===== config.mk =====
export PLATFORM = ihp-sg13g2
export DESIGN_NAME = full_vector_writer
export DESIGN_NICKNAME = d
export VERILOG_FILES = /design/src/rtl/vector_pkg.sv /design/src/rtl/vector_shift_buffer.sv /design/src/rtl/full_vector_writer.sv
export SDC_FILE = /design/constraint.sdc
export NUM_CORES = 1
export LEC_CHECK = 0
export BUFFER_PORTS_ARGS = -buffer_cell sg13g2_buf_4
export CAP_MARGIN = 20
export CORE_MARGIN = 20
export CORE_UTILIZATION = 55
export CTS_CLUSTER_SIZE = 4
export DETAILED_ROUTE_END_ITERATION = 8
export GPL_TIMING_DRIVEN = 0
export PLACE_DENSITY_LB_ADDON = 0.1
export SYNTH_ARGS = -nofsm -noshare
export SYNTH_HDL_FRONTEND = slang
export SYNTH_SLANG_ARGS = --single-unit

===== constraint.sdc =====
create_clock -name clk -period 1.35 [get_ports clk]
set_input_delay 0.27 -clock clk [delete_from_list [all_inputs] [get_ports clk]]
set_output_delay 0.27 -clock clk [all_outputs]
set_load 0.03 [all_outputs]

===== src/rtl/vector_pkg.sv =====
// rtl/vector_pkg.sv - shared state encoding, default widths and index sizing for the vector writer
package vector_pkg;

    localparam int DEF_ELEMENT_WIDTH    = 24;
    localparam int DEF_ADDR_WIDTH       = 17;
    localparam int DEF_VECTOR_DIMENSION = 3;

    typedef enum logic [1:0] {
        IDLE   = 2'd0,
        ACCEPT = 2'd1,
        WRITE  = 2'd2,
        DONE   = 2'd3
    } writer_state_t;

    // Element index width; a one-element vector still needs a 1-bit index
    function automatic int idx_width(input int dim);
        return (dim > 1) ? $clog2(dim) : 1;
    endfunction

    typedef logic [idx_width(DEF_VECTOR_DIMENSION)-1:0] elem_idx_t;

endpackage


===== src/rtl/vector_shift_buffer.sv =====
// rtl/vector_shift_buffer.sv - load-whole / emit-one-element register bank; pending slot when VECTOR_WRITER_SKID_EN is defined
module vector_shift_buffer
    import vector_pkg::*;
#(
    parameter int ELEMENT_WIDTH    = DEF_ELEMENT_WIDTH,
    parameter int VECTOR_DIMENSION = DEF_VECTOR_DIMENSION,
    parameter int IDX_W            = idx_width(DEF_VECTOR_DIMENSION)
) (
    input  logic                     clk,
    input  logic                     reset_n,
    input  logic                     i_load,
    input  logic [IDX_W-1:0]         i_idx,
    input  logic [ELEMENT_WIDTH-1:0] i_vector [0:VECTOR_DIMENSION-1],
`ifdef VECTOR_WRITER_SKID_EN
    input  logic                     i_pend_load,
    input  logic                     i_promote,
    input  logic                     i_drop,
    output logic                     o_pend_full,
`endif
    output logic [ELEMENT_WIDTH-1:0] o_elem
);

    logic [ELEMENT_WIDTH-1:0] r_buf [0:VECTOR_DIMENSION-1];

`ifdef VECTOR_WRITER_SKID_EN
    logic [ELEMENT_WIDTH-1:0] r_pend [0:VECTOR_DIMENSION-1];
    logic                     r_pend_full;

    // Working vector: taken straight from the input, or promoted from the pending slot
    always_ff @(posedge clk or negedge reset_n) begin
        if (!reset_n) begin
            for (int i = 0; i < VECTOR_DIMENSION; i++) r_buf[i] <= '0;
        end else if (i_load) begin
            r_buf <= i_vector;
        end else if (i_promote) begin
            r_buf <= r_pend;
        end
    end

    // Pending slot: a drop at end of job wins over a same-cycle load
    always_ff @(posedge clk or negedge reset_n) begin
        if (!reset_n) begin
            for (int i = 0; i < VECTOR_DIMENSION; i++) r_pend[i] <= '0;
            r_pend_full <= 1'b0;
        end else if (i_drop) begin
            r_pend_full <= 1'b0;
        end else if (i_pend_load) begin
            r_pend      <= i_vector;
            r_pend_full <= 1'b1;
        end else if (i_promote) begin
            r_pend_full <= 1'b0;
        end
    end

    assign o_pend_full = r_pend_full;
`else
    // Working vector: loaded whole on each accepted handshake
    always_ff @(posedge clk or negedge reset_n) begin
        if (!reset_n) begin
            for (int i = 0; i < VECTOR_DIMENSION; i++) r_buf[i] <= '0;
        end else if (i_load) begin
            r_buf <= i_vector;
        end
    end
`endif

    assign o_elem = r_buf[i_idx];

endmodule


===== src/rtl/full_vector_writer.sv =====
// rtl/full_vector_writer.sv - serialises result vectors into one memory write per cycle; VECTOR_WRITER_SKID_EN removes the per-vector bubble
module full_vector_writer
    import vector_pkg::*;
#(
    parameter int ELEMENT_WIDTH    = DEF_ELEMENT_WIDTH,
    parameter int ADDR_WIDTH       = DEF_ADDR_WIDTH,
    parameter int VECTOR_DIMENSION = DEF_VECTOR_DIMENSION
) (
    input  logic                     clk,
    input  logic                     reset_n,
    input  logic                     enabled,
    input  logic                     start,
    input  logic [ADDR_WIDTH-1:0]    base_addr,
    input  logic [ADDR_WIDTH-1:0]    expected_elements,
    input  logic [ELEMENT_WIDTH-1:0] vector_in [0:VECTOR_DIMENSION-1],
    input  logic                     vector_valid,
    output logic                     vector_ready,
    output logic [ADDR_WIDTH-1:0]    mem_addr,
    output logic [ELEMENT_WIDTH-1:0] mem_data,
    output logic                     mem_we,
    output logic                     busy,
    output logic                     done
);

    localparam int               IDX_W    = idx_width(VECTOR_DIMENSION);
    localparam logic [IDX_W-1:0] LAST_IDX = IDX_W'(VECTOR_DIMENSION - 1);

    writer_state_t            r_state;
    logic [ADDR_WIDTH-1:0]    r_ptr;
    logic [ADDR_WIDTH-1:0]    r_rem;
    logic [IDX_W-1:0]         r_idx;

    logic                     w_hs;
    logic                     w_writing;
    logic                     w_last_write;
    logic                     w_load;
    logic                     w_continue;
    logic [ELEMENT_WIDTH-1:0] w_elem;

    assign w_writing    = (r_state == WRITE) && enabled;
    assign w_last_write = (r_rem == ADDR_WIDTH'(1));

`ifdef VECTOR_WRITER_SKID_EN
    logic w_pend_full;
    logic w_vec_end;
    logic w_promote;
    logic w_bypass;
    logic w_pend_load;
    logic w_drop;

    // A vector boundary that still has writes left to issue
    assign w_vec_end    = w_writing && !w_last_write && (r_idx == LAST_IDX);
    assign vector_ready = enabled && !w_pend_full && ((r_state == ACCEPT) || (r_state == WRITE));
    assign w_hs         = vector_valid && vector_ready;
    assign w_promote    = w_vec_end && w_pend_full;
    // A vector arriving exactly at the boundary goes straight to the working buffer
    assign w_bypass     = w_vec_end && !w_pend_full && w_hs;
    assign w_load       = (w_hs && (r_state == ACCEPT)) || w_bypass;
    assign w_pend_load  = w_hs && (r_state == WRITE) && !w_bypass;
    assign w_drop       = (w_writing && w_last_write) || (r_state == DONE);
    assign w_continue   = w_promote || w_bypass;
`else
    assign vector_ready = enabled && (r_state == ACCEPT);
    assign w_hs         = vector_valid && vector_ready;
    assign w_load       = w_hs;
    assign w_continue   = 1'b0;
`endif

    vector_shift_buffer #(
        .ELEMENT_WIDTH    (ELEMENT_WIDTH),
        .VECTOR_DIMENSION (VECTOR_DIMENSION),
        .IDX_W            (IDX_W)
    ) u_buf (
        .clk         (clk),
        .reset_n     (reset_n),
        .i_load      (w_load),
        .i_idx       (r_idx),
        .i_vector    (vector_in),
`ifdef VECTOR_WRITER_SKID_EN
        .i_pend_load (w_pend_load),
        .i_promote   (w_promote),
        .i_drop      (w_drop),
        .o_pend_full (w_pend_full),
`endif
        .o_elem      (w_elem)
    );

    // Job sequencing: every state change and counter step waits for enabled
    always_ff @(posedge clk or negedge reset_n) begin
        if (!reset_n) begin
            r_state <= IDLE;
            r_ptr   <= '0;
            r_rem   <= '0;
            r_idx   <= '0;
        end else if (enabled) begin
            case (r_state)
                IDLE: begin
                    if (start) begin
                        r_ptr   <= base_addr;
                        r_rem   <= expected_elements;
                        r_state <= (expected_elements == '0) ? DONE : ACCEPT;
                    end
                end
                ACCEPT: begin
                    if (w_hs) begin
                        r_idx   <= '0;
                        r_state <= WRITE;
                    end
                end
                WRITE: begin
                    r_ptr <= r_ptr + ADDR_WIDTH'(1);
                    r_rem <= r_rem - ADDR_WIDTH'(1);
                    if (w_last_write) begin
                        r_state <= DONE;
                    end else if (r_idx == LAST_IDX) begin
                        r_idx   <= '0;
                        r_state <= w_continue ? WRITE : ACCEPT;
                    end else begin
                        r_idx <= r_idx + IDX_W'(1);
                    end
                end
                DONE: begin
                    r_state <= IDLE;
                end
                default: begin
                    r_state <= IDLE;
                end
            endcase
        end
    end

    assign mem_we   = w_writing;
    assign mem_addr = w_writing ? r_ptr : '0;
    assign mem_data = w_writing ? w_elem : '0;
    assign busy     = (r_state != IDLE);
    assign done     = (r_state == DONE) && enabled;

endmodule


==> impl_metrics.py, run 1 <==
metrics = {
    "timing": {
        "setup_viol": 51,
        "ratio_of_final_minimum_period_to_clock_period_pct": 117,
        "postLayoutSetupSlackWorst_ns": -0.234,
        "finalMaxSlewViolations": 0,
        "timing.max_slew.rel_slack_pct": 84.4,
        "rsz0062_at_grt": "yes",
        "final_hold_viol_count": 0,
        "worst-slew-pin-transition_ns": 0.392,
        "fanout_violations": 1,
        "finalWorstPathRequiredPeriod_ns": 1.58,
        "timing.fmax_mhz": 631,
        "fin_worst_skew_ns": 0.00938,
    },
    "cells_and_area": {
        "nFillCells": 504,
        "multi_input_area_um2": 4910,
        "fin_area_um2": 16300,
        "highest_count_cells_in_the_layout_ignoring_fill_and_taps": "122 x buf_4, 106 x dfrbpq_1, 101 x mux2_1",
        "most_frequent_standard_cell_in_the_layout_excluding_fill_and_tap_cells": "buf_4",
        "seqCellArea_um2": 5400,
        "layout.cells.non_filler": 843,
        "design.final.nets": 954,
        "area_added_between_synthesis_and_finish_pct": 51.0,
        "num_antenna_cells": 0,
        "drive_gt1_share_pct": 38.1,
    },
    "die": {
        "dieHeight_um": 180,
        "num_rows": 36,
        "core_region_area_um2": 19000,
        "io_pins": 156,
        "num_tap_cells": 0,
        "dieWidth_um": 180,
        "floorplan.die_area_um2": 32500,
        "initial_core_util_pct": 56.9,
    },
    "route": {
        "viasPerCell": 7.58,
        "final_antenna_net_count": 0,
        "wl_metal3_mm": 14.8,
        "routedLengthmetal2_mm": 17.1,
        "metal4RoutedLength_mm": 3.27,
        "drt_first_pass_iters": 4,
        "drt_iter0_drc": 562,
        "drt-total-wl_mm": 35.3,
        "num_vias": 6386,
        "routed_wire_length_per_instance_um": 41.9,
        "detail_route.drc_violations": 0,
    },
    "clock_tree": {
        "clk_pin_slew_ns": 0.03,
        "clock_path_buffers": 2,
        "clock-sinks": 110,
        "cts_tree": "built",
        "clock_tree.root_cell": "buf_8",
        "insertion_delay_ns": 0.30,
        "cts-buffers-inserted": 17,
        "h-tree-depth": 4,
    },
    "job": {
        "cap_viol_max_count": 0,
    },
    "synth": {
        "ys_seq_area_share_pct": 49.8,
        "synth_cell_types": 34,
        "post_synth.cell_area_avg_um2": 18.7,
        "synthesis.yosys.warnings": 1,
        "synth_nets": 689,
        "netlist_area_um2": 10800,
        "synth_flop_cell": "dfrbpq_1",
        "synth_cells": 578,
        "postSynthRegisterBits": 110,
    },
    "placed_design": {
        "post-dp-hpwl_mm": 21.9,
        "portBuffers": 154,
        "dp_slack_ns": -0.550,
        "gp_congestion": 0.554,
        "number_of_cells_in_the_design_after_placement": 785,
        "dpl-instance-area_um2": 13400,
    },
    "grt": {
        "grt_overflow": 0,
        "grt_first_pass_wirelength_mm": 47.0,
        "grt_antenna_before_repair": 0,
        "grt_max_degree": 17,
        "number_of_global_route_vias_before_repair": 6002,
        "grtUsageTotal_pct": 12.9,
    },
    "critical_path": {
        "worst_setup_path_startpoint": "r_idx[1]$_DFFE_PN0P_",
        "critical_path_rt_ns": 1.08,
        "reg2reg_setup_slack_ns": -0.08,
        "worstSetupPathType": "reg -> out",
        "worst_flop_to_flop_path_startpoint": "r_state[0]$_DFFE_PN0P_",
        "timing.critical_path.to_type": "primary output",
        "critPathMaxFanout": 8,
        "critical_path_arrival_ns": 1.31,
        "category_of_the_worst_setup_path_launch_point": "flip-flop",
    },
    "power": {
        "vdd.ir_drop.worst_mv": 12.8,
        "total_leakage_power_nw": 391,
        "powerDensity_nw_per_um2": 1020,
    },
    "status": {
        "violated_checks": "fanout limit, setup timing",
        "status": "complete, but fails checks",
    },
    "hold_path": {
        "hold_path.class": "in -> reg",
        "min_from": "expected_elements[3]",
    },
}
[through the flow]
| stage | utilization (%) | TNS [ns] | total power, mW | hold slack [ns] |
|---|---|---|---|---|
| global route | 85.9 | -9.08 | 17.2 | 0.145 |
| global placement | 68.7 | -2.91 | 11.3 | 0.301 |
| CTS | 82.7 | -8.66 | 15.6 | 0.142 |
| detailed placement | 70.7 | -39.08 | 11.7 | 0.308 |
| finish | 85.9 | -5.76 | 16.7 | 0.155 |
| floorplan | - | 0 | 10.1 | 0.279 |
[area by class of cell]
class / instances / area share, %
clock buffers: 17 / 4.59
inverters: 22 / 0.922
plain buffers: 44 / 5.31
clock inverters: 2 / 0.0667
multi-input cells: 399 / 30.1
repair buffers: 249 / 26.0
flip-flops and latches: 110 / 33.0
[path summary, 6_finish.rpt]
kind | to | depth (start not counted)
min | r_rem[3]$_DFFE_PN0P_ | 3
max in group asynchronous | u_buf.r_buf[22]$_DFFE_PN0P_ | 4
max reg2reg | r_ptr[15]$_DFFE_PN0P_ | 9
min in group asynchronous | r_rem[8]$_DFFE_PN0P_ | 2
max | mem_data[16] | 6
min reg2reg | u_buf.r_buf[65]$_DFFE_PN0P_ | 1
[kinds of logic (layout without fill, tap and decap cells)]
group | Yosys count | after routing | synth area share, %
and+or+nand+nor | 197 | 197 | 17.1
DFF | 110 | 110 | 49.8
AOI/OAI and AO/OA | 101 | 101 | 9.87
muxes | 101 | 101 | 16.9
buffers and inverters | 69 | 334 | 6.21
[routing by layer]
layer / vias up / share of wire [%] / track usage, %
Metal5: - / 0.29 / 0
Metal4: 18 / 9.3 / 0.837
Metal3: 504 / 42 / 19.5
Metal2: 3155 / 48 / 32.8
Metal1: 2709 / - / -
[flip-flops by register name, indices dropped and copies added (netlist names)]
name	count
r_idx	2
r_ptr	17
r_rem	17
r_state	2
u_buf.r_buf	72
[synthesized netlist by cell type (2+ instances only)]
library cell | number | area, um2
dfrbpq_1 | 110 | 5390
o21ai_1 | 28 | 254
and3_1 | 5 | 63.5
nor3_1 | 17 | 154
or4_1 | 2 | 29.0
a21o_1 | 6 | 76.2
and2_1 | 18 | 163
buf_1 | 16 | 116
nor4_2 | 4 | 87.1
and4_1 | 7 | 102
nand2b_1 | 9 | 81.6
buf_4 | 3 | 43.5
a221oi_1 | 12 | 174
or2_1 | 5 | 45.4
nor2_1 | 66 | 479
nor4_1 | 18 | 196
a21oi_1 | 21 | 191
buf_2 | 20 | 181
buf_8 | 7 | 165
nor2b_1 | 7 | 63.5
nand3b_1 | 2 | 25.4
a22oi_1 | 33 | 358
nand2_1 | 11 | 79.8
nand3_1 | 12 | 109
nor3_2 | 2 | 32.7
nand4_1 | 8 | 87.1
inv_1 | 22 | 120
mux2_1 | 101 | 1830
[timing repair]
item,CTS,global route
setup endpoints to repair,132,137
pin swaps,25,17
resized for setup,187,80
hold buffers,0,0
endpoints found under the hold margin,0,0
setup buffers,25,24
[worst max-delay path, stage by stage, from the launching register on]
cell and delay [ns]:
dfrbpq_2 0.21, inv_2 0.10, buf_1 0.16, buf_2 0.18
a22oi_1 0.13, nor2_2 0.13, buf_8 0.11
[report_power, final]
part / total [mW] / switching, mW / internal, mW
registers: 7.39 / 0.806 / 6.59
logic: 6.54 / 2.96 / 3.58
clock network: 2.77 / 0.995 / 1.78
total: 16.7 / 4.76 / 11.9
(Power assumes the default switching activity.)
==> inputs of run 2 (changes only) <==
--- a/config.mk
+++ b/config.mk
@@ -8,7 +8,7 @@
 export BUFFER_PORTS_ARGS = -buffer_cell sg13g2_buf_4
 export CAP_MARGIN = 20
 export CORE_MARGIN = 20
-export CORE_UTILIZATION = 55
+export CORE_UTILIZATION = 59
 export CTS_CLUSTER_SIZE = 4
 export DETAILED_ROUTE_END_ITERATION = 8
 export GPL_TIMING_DRIVEN = 0
==> constraint.sdc (replaced) <==
create_clock -name clk -period 2 [get_ports clk]
set_input_delay 0.4 -clock clk [delete_from_list [all_inputs] [get_ports clk]]
set_output_delay 0.4 -clock clk [all_outputs]
set_load 0.03 [all_outputs]
==> run 2 against run 1 <==
The flow finishes with violations (fanout limit). Flip-flop and latch count stayed put. Critical path depth is 3 higher. Clock skew is 0.0031 ns lower. Final cell count is 4.5% lower. Count of clock-buffer cells in the layout stayed put. Sequential power is 34% lower. Non-clock buffer count is 38 lower. Setup slack better by 0.32 ns. Clock power is 59% lower. Combinational power is 52% lower. Hold slack better by 0.089 ns. Largest power group unchanged. Highest routed layer unchanged.
==> impl_metrics.py, run 2 (synthesis results as in run 1) <==
metrics = {
    "status": {
        "status": "complete, but fails checks",
        "violated_checks": "fanout limit",
    },
    "grt": {
        "number_of_global_route_vias_before_repair": 5701,
        "grt_overflow": 0,
        "grt_antenna_before_repair": 0,
        "grtUsageTotal_pct": 11.9,
        "grt_max_degree": 17,
        "grt_first_pass_wirelength_mm": 41.1,
    },
    "power": {
        "powerDensity_nw_per_um2": 654,
        "net-switching-power_mw": 2.52,
        "sequentialPowerShare_pct": 53.5,
        "total_leakage_power_nw": 363,
        "vdd.ir_drop.worst_mv": 6.69,
        "switching_share_pct": 27.5,
        "pwr-share-comb_pct": 34.0,
        "p_int_mw": 6.63,
        "portion_of_total_power_attributed_to_the_clock_network_pct": 12.5,
    },
    "critical_path": {
        "critPathTopFamily": "buffers and inverters",
        "critPathMaxFanout": 8,
        "worst_flop_to_flop_path_startpoint": "r_state[0]$_DFFE_PN0P_",
        "slowest_stage": "dfrbpq_1",
        "critical_path_rt_ns": 1.60,
        "worst_r2r_endpoint": "u_buf.r_buf[1]$_DFFE_PN0P_",
        "reg2reg_setup_slack_ns": 0.19,
        "rr_worst_depth": 9,
        "timing.critical_path.to_type": "primary output",
        "worstSetupPathType": "reg -> out",
        "worst-path-buf-inv": 6,
        "category_of_the_worst_setup_path_launch_point": "flip-flop",
        "critical-path-top-cell-by-count": "buf_2",
        "critical_path_arrival_ns": 1.51,
        "path_cells": "buf_2 > buf_2 > nor2b_1 > buf_2 > buf_2 > buf_4 > a22oi_1 > nor2_1 > buf_4",
        "max_stage_delay_ns": 0.17,
    },
    "hold_path": {
        "timing.hold.worst_path_depth": 3,
        "min_from": "base_addr[1]",
        "hold_end": "r_ptr[1]$_DFFE_PN0P_",
        "hold_path.class": "in -> reg",
    },
    "cells_and_area": {
        "most_frequent_standard_cell_in_the_layout_excluding_fill_and_tap_cells": "buf_4",
        "drive_gt1_share_pct": 29.7,
        "design.final.nets": 916,
        "num_antenna_cells": 0,
        "layout_top_registers": "u_buf.r_buf (72), r_ptr (17), r_rem (17)",
        "fin_area_um2": 14000,
        "highest_count_cells_in_the_layout_ignoring_fill_and_taps": "162 x buf_4, 110 x dfrbpq_1, 101 x mux2_1",
        "layout.cells.non_filler": 805,
        "largest_reg_flops": 72,
        "max_flop_register": "u_buf.r_buf",
        "area_added_between_synthesis_and_finish_pct": 29.5,
    },
    "route": {
        "wl_metal3_mm": 12.6,
        "routed_wire_length_per_instance_um": 33.5,
        "num_vias": 5280,
        "drt_first_pass_iters": 4,
        "metal4RoutedLength_um": 971,
        "viasPerCell": 6.56,
        "drt-total-wl_mm": 27.0,
        "detail_route.drc_violations": 0,
        "top_layer_used": "Metal5",
        "final_antenna_net_count": 0,
        "drt_iter0_drc": 307,
        "routedLengthmetal2_mm": 13.5,
    },
    "clock_tree": {
        "h-tree-depth": 4,
        "cts-buffers-inserted": 17,
        "post_cts_hold_buffer_count": 0,
        "insertion_delay_ns": 0.34,
        "clock-sinks": 110,
        "clock_tree.root_cell": "buf_4",
        "clk_pin_slew_ns": 0.04,
        "cts_tree": "built",
        "clock_path_buffers": 2,
    },
    "timing": {
        "timing.max_slew.rel_slack_pct": 86.7,
        "setup_viol": 0,
        "finalSetupTns_ns": 0,
        "fin_worst_skew_ns": 0.00629,
        "timing.fmax_mhz": 523,
        "worst-slew-pin-transition_ns": 0.333,
        "ratio_of_final_minimum_period_to_clock_period_pct": 95.6,
        "fanout_violations": 1,
        "finalWorstPathRequiredPeriod_ns": 1.91,
        "finalMaxSlewViolations": 0,
        "hold_ws_ns": 0.245,
        "final_hold_viol_count": 0,
        "rsz0062_at_grt": "no",
    },
    "die": {
        "dieHeight_um": 175,
        "num_tap_cells": 0,
        "core_region_area_um2": 17800,
        "dieWidth_um": 175,
        "initial_core_util_pct": 60.6,
        "num_rows": 35,
        "floorplan.die_area_um2": 30800,
        "io_pins": 156,
    },
    "placed_design": {
        "number_of_cells_in_the_design_after_placement": 786,
        "gp_congestion": 0.593,
        "post-dp-hpwl_mm": 21.6,
        "portBuffers": 154,
        "dpl-instance-area_um2": 13400,
    },
    "job": {
        "cap_viol_max_count": 0,
    },
}
==> run 2: changes by cell type in the layout (fill, tap and decap cells not counted), sizes merged <==
| cell | change |
|---|---|
| buf | -38 |
==> run 2: power groups by stage <==
stage / registers [mW] / clock network [mW] / logic, mW
2_1_floorplan: 4.76 / 0 / 2.06
3_3_place_gp: 4.87 / 0 / 2.77
3_5_place_dp: 4.92 / 0 / 2.96
4_1_cts: 4.89 / 1.15 / 3.01
5_1_grt: 4.98 / 1.22 / 3.34
6_report: 4.90 / 1.14 / 3.11
==> run 2: timing repair <==
| action | CTS | global route |
|---|---|---|
| setup buffers | 0 | 0 |
| endpoints found under the setup margin | 33 | 30 |
| pin swaps | 0 | 1 |
| resized for setup | 17 | 23 |
| cloned | 0 | 0 |
| endpoints found under the hold margin | 0 | 0 |
==> run 2: worst max-delay path by stage <==
stage | start | end | slack [ns] | cells after the start
3_3_place_gp | enabled | mem_data[16] | 0.23 | 7
5_1_grt | r_state[1]$_DFFE_PN0P_ | mem_data[14] | 0.005 | 10
3_5_place_dp | enabled | mem_data[16] | -0.19 | 10
4_1_cts | r_state[1]$_DFFE_PN0P_ | mem_addr[2] | 0.02 | 10
2_1_floorplan | enabled | mem_data[10] | 0.44 | 6
6_report | r_idx[0]$_DFFE_PN0P_ | mem_data[8] | 0.09 | 9
==> run 2: metal layers <==
metal / up-vias / track usage (%)
Metal1: 2627 / -
Metal2: 2485 / 28.6
Metal3: 163 / 19.8
Metal4: 5 / 0.132
Metal5: - / 0
==> run 2: cell type report <==
type,instances,area [um2]
Buffer,47,564
Clock buffer,17,392
Clock inverter,2,10.9
Fill cell,714,3840
Inverter,22,122
Multi-Input combinational cell,399,4780
Sequential cell,110,5390
Timing Repair Buffer,208,2740
==> run 2: worst min-delay path: cells and delay by family <==
kind,cells,cell delay [ns]
AND/OR/NAND/NOR,1,0.06
buffers and inverters,1,0.06
AO/OA/AOI/OAI,1,0.04
==> run 2: per-stage QoR <==
| stage | power (mW) | utilization, % | worst slack [ns] |
|---|---|---|---|
| finish | 9.15 | 78.5 | 0.0882 |
| global route | 9.54 | 78.5 | 0.00487 |
| CTS | 9.05 | 77.8 | 0.0173 |
| detailed placement | 7.88 | 75.3 | -0.188 |
| global placement | 7.63 | 73.1 | 0.231 |
| floorplan | 6.82 | - | 0.438 |
